<file path="config.mk">
export PLATFORM = ihp-sg13g2
export DESIGN_NAME = vpe_rf_writeback
export DESIGN_NICKNAME = d
export VERILOG_FILES = /design/src/rtl/vpe_rf_writeback.sv
export SDC_FILE = /design/constraint.sdc
export NUM_CORES = 1
export LEC_CHECK = 0
export BUFFER_PORTS_ARGS = -buffer_cell sg13g2_buf_4
export CORE_ASPECT_RATIO = 0.6
export CORE_MARGIN = 20
export CORE_UTILIZATION = 40
export DETAILED_ROUTE_END_ITERATION = 7
export REMOVE_ABC_BUFFERS = 1
export SETUP_SLACK_MARGIN = 0.02
export SLEW_MARGIN = 20
export SYNTH_ARGS = -nofsm -noshare
export SYNTH_HDL_FRONTEND = slang
export SYNTH_SLANG_ARGS = --single-unit
</file>
<file path="constraint.sdc">
create_clock -name clk -period 2.2 [get_ports clk]
set_input_delay 0.22 -clock clk [delete_from_list [all_inputs] [get_ports clk]]
set_output_delay 0.22 -clock clk [all_outputs]
set_load 0.05 [all_outputs]
</file>
<file path="src/rtl/vpe_rf_writeback.sv">
// vpe_rf_writeback: VPE writeback stage.
// Restores natural lane order, optionally applies ReLU, buffers vectors in a
// small FIFO and dispatches each head entry to the register file, the output
// stream, both, or nowhere. Upstream cannot stall, so a vector arriving while
// the FIFO is full is dropped and reported through the sticky o_ovf flag.
//
// Stream handshake: a beat transfers on a rising edge where o_st_v=1 and
// i_st_rdy=1. While o_st_v=1 and i_st_rdy=0, o_st_data and o_st_idx hold.
// A new beat may be loaded on the same edge that accepts the previous one.
module vpe_rf_writeback #(
    parameter int DEPTH = 4
) (
    input  logic        clk,
    input  logic        rst_n,
    input  logic [63:0] i_data,
    input  logic        i_data_v,
    input  logic        i_en_relu,
    input  logic [4:0]  i_rf_idx,
    input  logic [1:0]  i_rf_mux,
    output logic        o_rf_we,
    output logic [4:0]  o_rf_waddr,
    output logic [63:0] o_rf_wdata,
    output logic [63:0] o_st_data,
    output logic [4:0]  o_st_idx,
    output logic        o_st_v,
    input  logic        i_st_rdy,
    output logic        o_full,
    output logic        o_empty,
    output logic        o_ovf,
    input  logic        i_clr_ovf
);

    localparam int PW = $clog2(DEPTH);
    localparam logic [PW:0] FULL_CNT = DEPTH[PW:0];

    logic [63:0]   data_mem [DEPTH];
    logic [4:0]    idx_mem  [DEPTH];
    logic [1:0]    mux_mem  [DEPTH];
    logic [PW-1:0] wr_ptr;
    logic [PW-1:0] rd_ptr;
    logic [PW:0]   count;

    logic [63:0] in_xform;
    logic        push;
    logic        drop;
    logic        head_valid;
    logic [1:0]  head_mux;
    logic        route_rf;
    logic        route_st;
    logic        slot_free;
    logic        fire;

    // Ingress transform: reverse lane order, then zero negative lanes under ReLU.
    always_comb begin
        in_xform = '0;
        for (int k = 0; k < 8; k++) begin
            logic [7:0] lane;
            lane = i_data[63-8*k -: 8];
            if (i_en_relu && lane[7]) begin
                lane = 8'h00;
            end
            in_xform[8*k +: 8] = lane;
        end
    end

    // Push/drop decisions use the count at the start of the cycle only.
    assign push = i_data_v && (count != FULL_CNT);
    assign drop = i_data_v && (count == FULL_CNT);

    // Head routing: 00 RF, 01 stream, 10 RF+stream, 11 discard.
    assign head_valid = (count != '0);
    assign head_mux   = mux_mem[rd_ptr];
    assign route_rf   = !head_mux[0];
    assign route_st   = head_mux[0] ^ head_mux[1];
    assign slot_free  = !o_st_v || i_st_rdy;
    assign fire       = head_valid && (!route_st || slot_free);

    assign o_full  = (count == FULL_CNT);
    assign o_empty = (count == '0);

    // FIFO storage; contents need no reset because count gates their use.
    always_ff @(posedge clk) begin
        if (push) begin
            data_mem[wr_ptr] <= in_xform;
            idx_mem[wr_ptr]  <= i_rf_idx;
            mux_mem[wr_ptr]  <= i_rf_mux;
        end
    end

    // Pointers and occupancy count; pointers wrap naturally at DEPTH.
    always_ff @(posedge clk or negedge rst_n) begin
        if (!rst_n) begin
            wr_ptr <= '0;
            rd_ptr <= '0;
            count  <= '0;
        end else begin
            if (push) begin
                wr_ptr <= wr_ptr + PW'(1);
            end
            if (fire) begin
                rd_ptr <= rd_ptr + PW'(1);
            end
            case ({push, fire})
                2'b10:   count <= count + (PW+1)'(1);
                2'b01:   count <= count - (PW+1)'(1);
                default: count <= count;
            endcase
        end
    end

    // Sticky overflow flag; a new drop outranks a clear in the same cycle.
    always_ff @(posedge clk or negedge rst_n) begin
        if (!rst_n) begin
            o_ovf <= 1'b0;
        end else if (drop) begin
            o_ovf <= 1'b1;
        end else if (i_clr_ovf) begin
            o_ovf <= 1'b0;
        end
    end

    // RF write port: one-cycle strobe, address/data held between writes.
    always_ff @(posedge clk or negedge rst_n) begin
        if (!rst_n) begin
            o_rf_we    <= 1'b0;
            o_rf_waddr <= '0;
            o_rf_wdata <= '0;
        end else begin
            o_rf_we <= fire && route_rf;
            if (fire && route_rf) begin
                o_rf_waddr <= idx_mem[rd_ptr];
                o_rf_wdata <= data_mem[rd_ptr];
            end
        end
    end

    // Stream register: load on dispatch, otherwise retire when accepted.
    always_ff @(posedge clk or negedge rst_n) begin
        if (!rst_n) begin
            o_st_v    <= 1'b0;
            o_st_data <= '0;
            o_st_idx  <= '0;
        end else if (fire && route_st) begin
            o_st_v    <= 1'b1;
            o_st_data <= data_mem[rd_ptr];
            o_st_idx  <= idx_mem[rd_ptr];
        end else if (i_st_rdy) begin
            o_st_v <= 1'b0;
        end
    end

endmodule

</file>
==> flow_metrics.tcl, run 1 <==
set metrics [dict create \
    clock_sinks 432 \
    whs_ns 0.132 \
    port_buffers 219 \
    highest_layer "Metal4" \
    fin_crit_sh 0.888 \
    syn_to_final_growth_pct 26.6 \
    fin_nets 2139 \
    setup_violations 0 \
    max_freq_mhz 512 \
    vias_per_cell 5.73 \
    wl_per_cell_um 30.5 \
    drive_above_1_share 0.152 \
    wl_metal4_um 554 \
    num_rows 58 \
    path_clk_slew_ns 0.03 \
    post-cts-setup-buffers 0 \
    worstSetupStartpointType "flip-flop" \
    initial_core_util 0.407 \
    tightest_slew_ns 0.400 \
    r2r_slack_ns 0.25 \
    synth_comb_area_leader "multiplexers" \
    crit_fanout 8 \
    grt_pass1_vias 13000 \
    cts_made_buffers 63 \
    drt-metal2-wl_um 33400 \
    final_common_cell "dfrbpq_1" \
    finalWorstSetupSlack_ns 0.246 \
    place_inst 1997 \
    ctsRootBufferMaster "buf_16" \
    worstPathRequired_ns 2.36 \
    ant_nets 0 \
    dp_hpwl_um 49600 \
    multi_input_comb_area_um2 10900 \
    post-place-ws_ns 0.233 \
    antenna_found_initial 0 \
    clock_latency_ns 0.28 \
    timing.final.crit_period_ns 1.95 \
    p_leak_nw 2790 \
    synth-compound-area-share 0.0730 \
    wl_metal3_um 28800 \
    ir_drop_uv 23800 \
    final-seq-area_um2 21200 \
    cap_violations 0 \
    grt_max_degree 9 \
    drt-total-wl_um 62800 \
    taps 0 \
    drv_fanout 0 \
    synthXorXnorAreaFrac 0.00264 \
    layout_common_cells "dfrbpq_1 (432), nand2_1 (322), tiehi (284), o21ai_1 (259), buf_4 (224)" \
    p_per_area_nw_per_um2 830 \
    grt_use_total 0.0749 \
    cts.path.max_buffers 3 \
    skew_ns 0.00606 \
    cts.repair.resized 0 \
    outcome "completed" \
    grt-ovfl-total 0 \
    first_iter_violations 377 \
    syn_inst 1397 \
    grt_pass1_wl_um 96000 \
    crit_path_end_kind "flip-flop" \
    finalSetupTns_ns 0 \
    synth-simple-area-share 0.0796 \
    finalWeightedCongestion 0.516 \
    dr.pass1.iters 4 \
    cts_tree "done" \
    ys_warn_count 1 \
    avgSynthCellArea_um2 23.7 \
    fill_cells 4262 \
    hold_viol_final 0 \
    diodes 0 \
    synth-seq-area-share 0.640 \
    htree_num_levels 3 \
    hp-class "input port to flip-flop" \
    rsz0062_at_grt "no" \
    core_area_um2 81200 \
    worst_ep_arrival_time_ns 2.12 \
    die_h_um 263 \
    die_w_um 411 \
    layout.cells.non_filler 2062 \
    ys_ff_latch 432 \
    dr_total_vias 11800 \
    yosysUniqueCellTypes 27 \
    critPathKind "flip-flop to flip-flop" \
    drc 0 \
    io-pin-count 220 \
    slew_headroom 0.841 \
    finalMaxSlewViolations 0 \
    holdBufCountCts 0 \
    dieArea_um2 108000 \
    synth_mux_area_frac 0.174 \
    syn-cell-area_um2 33000 \
]
==> logic make-up after synthesis <==
group | after synthesis
XOR/XNOR | 6
AND/OR/NAND/NOR | 353
multiplexers | 238
AO/OA/AOI/OAI | 264
flip-flops | 432
other | 1
buffers and inverters | 103
==> worst paths after layout <==
| kind | cells past startpoint | endpoint | start |
|---|---|---|---|
| worst max-delay path | 6 | o_rf_wdata[28] | rd_ptr[0] |
| worst min-delay path | 3 | o_ovf | i_clr_ovf |
| worst max register to register | 6 | o_rf_wdata[28] | rd_ptr[0] |
| worst min register to register | 2 | data_mem[2][38] | data_mem[2][38] |
| max in group asynchronous | 4 | o_st_data[25] | rst_n |
| min in group asynchronous | 1 | o_rf_wdata[21] | rst_n |
==> through the flow <==
step                area [um^2]  utilization  power (mW)
floorplan                 34100            -        24.9
global placement          38900        0.479        28.2
detailed placement        38900        0.479        28.4
CTS                       41800        0.515        35.0
global route              41800        0.515        36.3
finish                    41800        0.515        34.7
==> flip-flops by register name (all words and copies together), names as in the netlist, 2 cells and up <==
| name | count |
|---|---|
| o_rf_waddr | 5 |
| data_mem | 256 |
| rd_ptr | 2 |
| mux_mem | 8 |
| wr_ptr | 2 |
| o_st_idx | 5 |
| o_rf_wdata | 64 |
| idx_mem | 20 |
| o_st_data | 64 |
| count | 3 |
==> critical path, stage by stage (launching register included) <==
cell and delay, ns:
dfrbpq_1 0.38, mux4_1 0.33, nor2b_1 0.09, nor3_1 0.31, buf_2 0.24, buf_1 0.26
mux2_1 0.21
==> final cells by class <==
cell class / count / area share
sequential: 432 / 0.506
inverter: 4 / 0.000520
timing repair buffer: 416 / 0.114
multi-input combinational: 861 / 0.260
tie: 284 / 0.0493
clock buffer: 65 / 0.0705
==> Yosys cell counts (all sizes together) <==
library cell | instances | share of area
o21ai | 259 | 0.071
mux2 | 167 | 0.092
buf | 99 | 0.030
nand3 | 2 | 0.00055
nor2b | 5 | 0.0014
a21o | 2 | 0.00077
nor2 | 4 | 0.00088
nand3b | 2 | 0.00077
dfrbpq | 432 | 0.64
and3 | 1 | 0.00038
xor2 | 2 | 0.00088
nand2 | 322 | 0.071
xnor2 | 4 | 0.0018
a221oi | 1 | 0.00044
nor3 | 4 | 0.0013
inv | 4 | 0.00066
a21oi | 2 | 0.00071
nor4 | 1 | 0.00033
nand2b | 11 | 0.0030
and2 | 1 | 0.00027
mux4 | 71 | 0.082
tiehi | 1 | 0.00022
==> layer usage <==
| metal | vias to the layer above | GRT usage |
|---|---|---|
| Metal2 | 5376 | 0.176 |
| Metal3 | 88 | 0.128 |
| Metal5 | - | 0 |
| Metal1 | 6352 | - |
| Metal4 | 0 | 0 |
==> report_power, final <==
group	total, mW	internal [mW]	switching [mW]
registers	17.0	15.7	1.27
logic	11.2	5.66	5.53
clock network	6.55	4.29	2.25
Note: power is estimated with default switching activity, not from simulation.
==> run 2: changes to the inputs <==
--- a/config.mk
+++ b/config.mk
@@ -10,7 +10,6 @@
 export CORE_MARGIN = 20
 export CORE_UTILIZATION = 40
 export DETAILED_ROUTE_END_ITERATION = 7
-export REMOVE_ABC_BUFFERS = 1
 export SETUP_SLACK_MARGIN = 0.02
 export SLEW_MARGIN = 20
 export SYNTH_ARGS = -nofsm -noshare
==> run 2 against run 1 <==
Non-clock buffer count down 19. Final cell count shrank 0.92%. Sequential share of layout area is 0.26 points higher. Clock skew is 0.0018 ns higher. Sequential cell count unchanged. Critical path depth unchanged. Largest cell class unchanged. Highest routed layer unchanged.
==> flow_metrics.tcl, run 2 (synthesis gave the netlist of run 1 again) <==
set metrics [dict create \
    largest_register_ffs 256 \
    outcome "completed" \
    drive_above_1_share 0.153 \
    layout_common_cells "dfrbpq_1 (432), nand2_1 (322), tiehi (284), o21ai_1 (259), buf_4 (224)" \
    first_iter_violations 382 \
    die_w_um 411 \
    drt-metal2-wl_um 34200 \
    final-seq-area_um2 21200 \
    antenna_found_initial 0 \
    slowest_delay_ns 0.36 \
    cts_tree "done" \
    worstPathRequired_ns 2.36 \
    p_leak_nw 2810 \
    cp_cell_sequence "mux4_1 > nor2b_1 > nor3_1 > buf_2 > buf_1 > mux2_1" \
    clock_sinks 432 \
    skew_ns 0.00787 \
    fill_cells 4279 \
    ctsRootBufferMaster "buf_16" \
    dieArea_um2 108000 \
    path_clk_slew_ns 0.02 \
    vias_per_cell 5.81 \
    finalWeightedCongestion 0.521 \
    max_freq_mhz 512 \
    grt-ovfl-total 0 \
    final_common_cell "dfrbpq_1" \
    crit_fanout 8 \
    holdBufCountCts 0 \
    diodes 0 \
    ir_drop_uv 15200 \
    cp.buffers_inverters 2 \
    ant_nets 0 \
    cap_violations 0 \
    clock_latency_ns 0.28 \
    io-pin-count 220 \
    core_area_um2 81200 \
    largest-register "data_mem" \
    multi_input_comb_area_um2 10900 \
    slew_headroom 0.808 \
    port_buffers 219 \
    worstSetupStartpointType "flip-flop" \
    dr_total_vias 11900 \
    cpLargestDelayFamily "buffers and inverters" \
    grt_pass1_vias 12900 \
    grt_pass1_wl_um 96300 \
    dp_hpwl_um 50100 \
    wl_metal4_um 434 \
    syn_to_final_growth_pct 26.0 \
    cts.repair.resized 0 \
    timing.final.crit_period_ns 1.95 \
    grt_max_degree 9 \
    num_rows 58 \
    dr.pass1.iters 4 \
    taps 0 \
    rsz0062_at_grt "no" \
    post-place-ws_ns 0.215 \
    finalMaxSlewViolations 0 \
    die_h_um 263 \
    cts.path.max_buffers 3 \
    cts_made_buffers 63 \
    p_per_area_nw_per_um2 832 \
    fin_crit_sh 0.887 \
    largestRegisters "data_mem x256, o_rf_wdata x64, o_st_data x64" \
    finalSetupTns_ns 0 \
    setup_violations 0 \
    critPathKind "flip-flop to flip-flop" \
    worst_ep_arrival_time_ns 2.11 \
    initial_core_util 0.407 \
    wl_metal3_um 29200 \
    utilization 0.512 \
    finalWorstSetupSlack_ns 0.249 \
    htree_num_levels 3 \
    post-cts-setup-buffers 0 \
    crit_path_end_kind "flip-flop" \
    design_area_um2 41600 \
    drv_fanout 0 \
    wl_per_cell_um 31.2 \
    grt_use_total 0.0757 \
    tightest_slew_ns 0.480 \
    dpl_cell_area_um2 38700 \
    hp-class "input port to flip-flop" \
    hold_viol_final 0 \
    drc 0 \
    p_total_mw 34.7 \
    drt-total-wl_um 63800 \
    fin_nets 2120 \
    crit_path_top_delay_cell "dfrbpq_1" \
]
[run 2: per-layer routing]
metal / up-vias / part of all wire / track usage
Metal1: 6320 / - / -
Metal2: 5455 / 0.54 / 0.179
Metal3: 97 / 0.46 / 0.129
Metal4: 0 / 0.0068 / 0
Metal5: - / 0 / 0
[run 2: worst reg2reg max path: stages (launching register included)]
cell,delay [ns]
dfrbpq_1,0.36
mux4_1,0.32
nor2b_1,0.09
nor3_1,0.29
buf_2,0.25
buf_1,0.30
mux2_1,0.22
[run 2: final cells by class]
class / instances / area share
sequential: 432 / 0.508
tie: 284 / 0.0495
multi-input combinational: 861 / 0.261
timing repair buffer: 397 / 0.110
inverter: 4 / 0.000523
clock buffer: 65 / 0.0708
[run 2: path summary, 6_finish.rpt]
kind                                 start               to  slack (ns)  cells past startpoint
max in group asynchronous            rst_n        wr_ptr[0]        1.31                      4
setup / recovery                 rd_ptr[0]   o_rf_wdata[41]        0.25                      6
hold / removal                 i_rf_idx[4]    idx_mem[3][4]        0.14                      2
hold reg to reg            data_mem[3][20]  data_mem[3][20]        0.28                      2
setup reg to reg                 rd_ptr[0]   o_rf_wdata[41]        0.25                      6
min in group asynchronous            rst_n   o_rf_wdata[39]        0.21                      1
[run 2: per-stage QoR]
stage | hold WS (ns) | std cells
after global routing | 0.0963 | 2043
after detailed placement | 0.276 | 1978
after global placement | 0.271 | 1978
final | 0.143 | 2043
after CTS | 0.0913 | 2043
after floorplan | 0.262 | 1680
[run 2: report_power, final]
part / internal [mW] / total [mW] / switching (mW)
registers: 15.7 / 17.0 / 1.29
logic: 5.56 / 11.1 / 5.52
clock network: 4.29 / 6.55 / 2.26
total: 25.6 / 34.7 / 9.07
==> run 3: changes to the inputs <==
==> constraint.sdc (replaced) <==
create_clock -name clk -period 2.2 [get_ports clk]
set_input_delay 0.44 -clock clk [delete_from_list [all_inputs] [get_ports clk]]
set_output_delay 0.44 -clock clk [all_outputs]
set_load 0.01 [all_outputs]
==> run 3 against run 2 <==
Sequential power barely moved. Worst hold slack improved by 0.14 ns. Sequential share of layout area fell by 0.093 points. Core utilization rose by 0.094 points. Die area did not move. Clock-buffer cell count did not move.
==> flow_metrics.tcl, run 3 (synthesis gave the netlist of run 1 again) <==
set metrics [dict create \
    vias_per_cell 5.72 \
    cts.repair.resized 0 \
    largestRegisters "data_mem x256, o_rf_wdata x64, o_st_data x64" \
    dr_total_vias 11700 \
    grt_pass1_vias 13000 \
    syn_to_final_growth_pct 26.2 \
    post-cts-setup-buffers 0 \
    rsz0062_at_grt "no" \
    post-place-ws_ns 0.336 \
    cp_cell_sequence "mux4_1 > xnor2_1 > nand2b_1 > buf_8 > buf_1 > mux2_1" \
    drc 0 \
    die_w_um 411 \
    hp-class "flip-flop to flip-flop" \
    max_freq_mhz 548 \
    dieArea_um2 108000 \
    first_iter_violations 373 \
    dr.pass1.iters 4 \
    dp_hpwl_um 48600 \
    diodes 0 \
    grt_max_degree 9 \
    grt-ovfl-total 0 \
    p_per_area_nw_per_um2 797 \
    p_total_mw 33.3 \
    crit_path_end_kind "flip-flop" \
    worstSetupStartpointType "flip-flop" \
    critPathKind "flip-flop to flip-flop" \
    timing.final.crit_period_ns 1.82 \
    ctsRootBufferMaster "buf_16" \
    worstPathRequired_ns 2.36 \
    fill_cells 4267 \
    antenna_found_initial 0 \
    crit_fanout 8 \
    holdBufCountCts 0 \
    setup_violations 0 \
    clock_latency_ns 0.28 \
    initial_core_util 0.407 \
    finalWorstSetupSlack_ns 0.376 \
    outcome "completed" \
    fin_crit_sh 0.829 \
    utilization 0.513 \
    p_leak_nw 2800 \
    drv_fanout 0 \
    num_rows 58 \
    taps 0 \
    drt-total-wl_um 62200 \
    ir_drop_uv 22200 \
    htree_num_levels 3 \
    ant_nets 0 \
    cap_violations 0 \
    clock_sinks 432 \
    cts_made_buffers 63 \
    finalMaxSlewViolations 0 \
    final_common_cell "dfrbpq_1" \
    layout.cells.non_filler 2051 \
    grt_pass1_wl_um 94800 \
    drive_above_1_share 0.153 \
    tightest_slew_ns 0.448 \
    multi_input_comb_area_um2 10900 \
    largest_register_ffs 256 \
    skew_ns 0.00812 \
    wl_per_cell_um 30.3 \
    hold_viol_final 0 \
    largest-register "data_mem" \
    crit_path_top_delay_cell "nand2b_1" \
    core_area_um2 81200 \
    slowest_delay_ns 0.40 \
    finalSetupTns_ns 0 \
    place_inst 1986 \
    path_clk_slew_ns 0.03 \
    finalWeightedCongestion 0.521 \
    die_h_um 263 \
    final-seq-area_um2 21200 \
    slew_headroom 0.821 \
    layout_common_cells "dfrbpq_1 (432), nand2_1 (322), tiehi (284), o21ai_1 (259), buf_4 (224)" \
    port_buffers 219 \
    grt_use_total 0.0740 \
    worst_ep_arrival_time_ns 1.99 \
    cts.path.max_buffers 3 \
    cts_tree "done" \
    io-pin-count 220 \
    fin_nets 2128 \
]
## run 3: changes by cell type in the layout (fill, tap and decap cells not counted)
cell   before  now
buf_1     152  158
buf_2      19   20
buf_8       2    3
## run 3: report_power, final
part,total [mW],switching [mW],internal [mW]
Combinational,9.75,4.16,5.59
Sequential,17.0,1.23,15.7
Clock,6.55,2.25,4.29
## run 3: final timing paths
check	startpoint	end	slack (ns)	depth (start not counted)
max in group asynchronous	rst_n	o_st_data[47]	1.17	4
hold reg to reg	data_mem[0][34]	data_mem[0][34]	0.28	2
setup reg to reg	rd_ptr[0]	o_st_data[19]	0.38	6
hold / removal	data_mem[0][34]	data_mem[0][34]	0.28	2
min in group asynchronous	rst_n	o_rf_wdata[24]	0.54	2
setup / recovery	rd_ptr[0]	o_st_data[19]	0.38	6
## run 3: stage by stage
step,instance area [um^2],hold slack (ns)
floorplan,35100,0.262
global placement,38800,0.271
detailed placement,38800,0.276
CTS,41700,0.283
global route,41700,0.296
finish,41700,0.280
## run 3: per-layer routing
metal / GRT usage / routed length (um) / vias to the layer above
Metal1: - / - / 6340
Metal5: 0 / 0 / -
Metal3: 0.127 / 28500 / 41
Metal4: 0 / 128 / 0
Metal2: 0.173 / 33600 / 5349
## run 3: area by class of cell
cell class                 count  share of cell area
clock buffer                  65              0.0707
inverter                       4            0.000522
multi-input combinational    861               0.261
sequential                   432               0.507
tie                          284              0.0494
timing repair buffer         405               0.111
## run 3: worst max-delay path: cells and delay by family, from the launching register on
| family | cells | cell delay (ns) |
|---|---|---|
| and+or+nand+nor | 1 | 0.40 |
| DFF | 1 | 0.27 |
| buffers and inverters | 2 | 0.39 |
| xor gates and xnor gates | 1 | 0.18 |
| muxes | 2 | 0.47 |
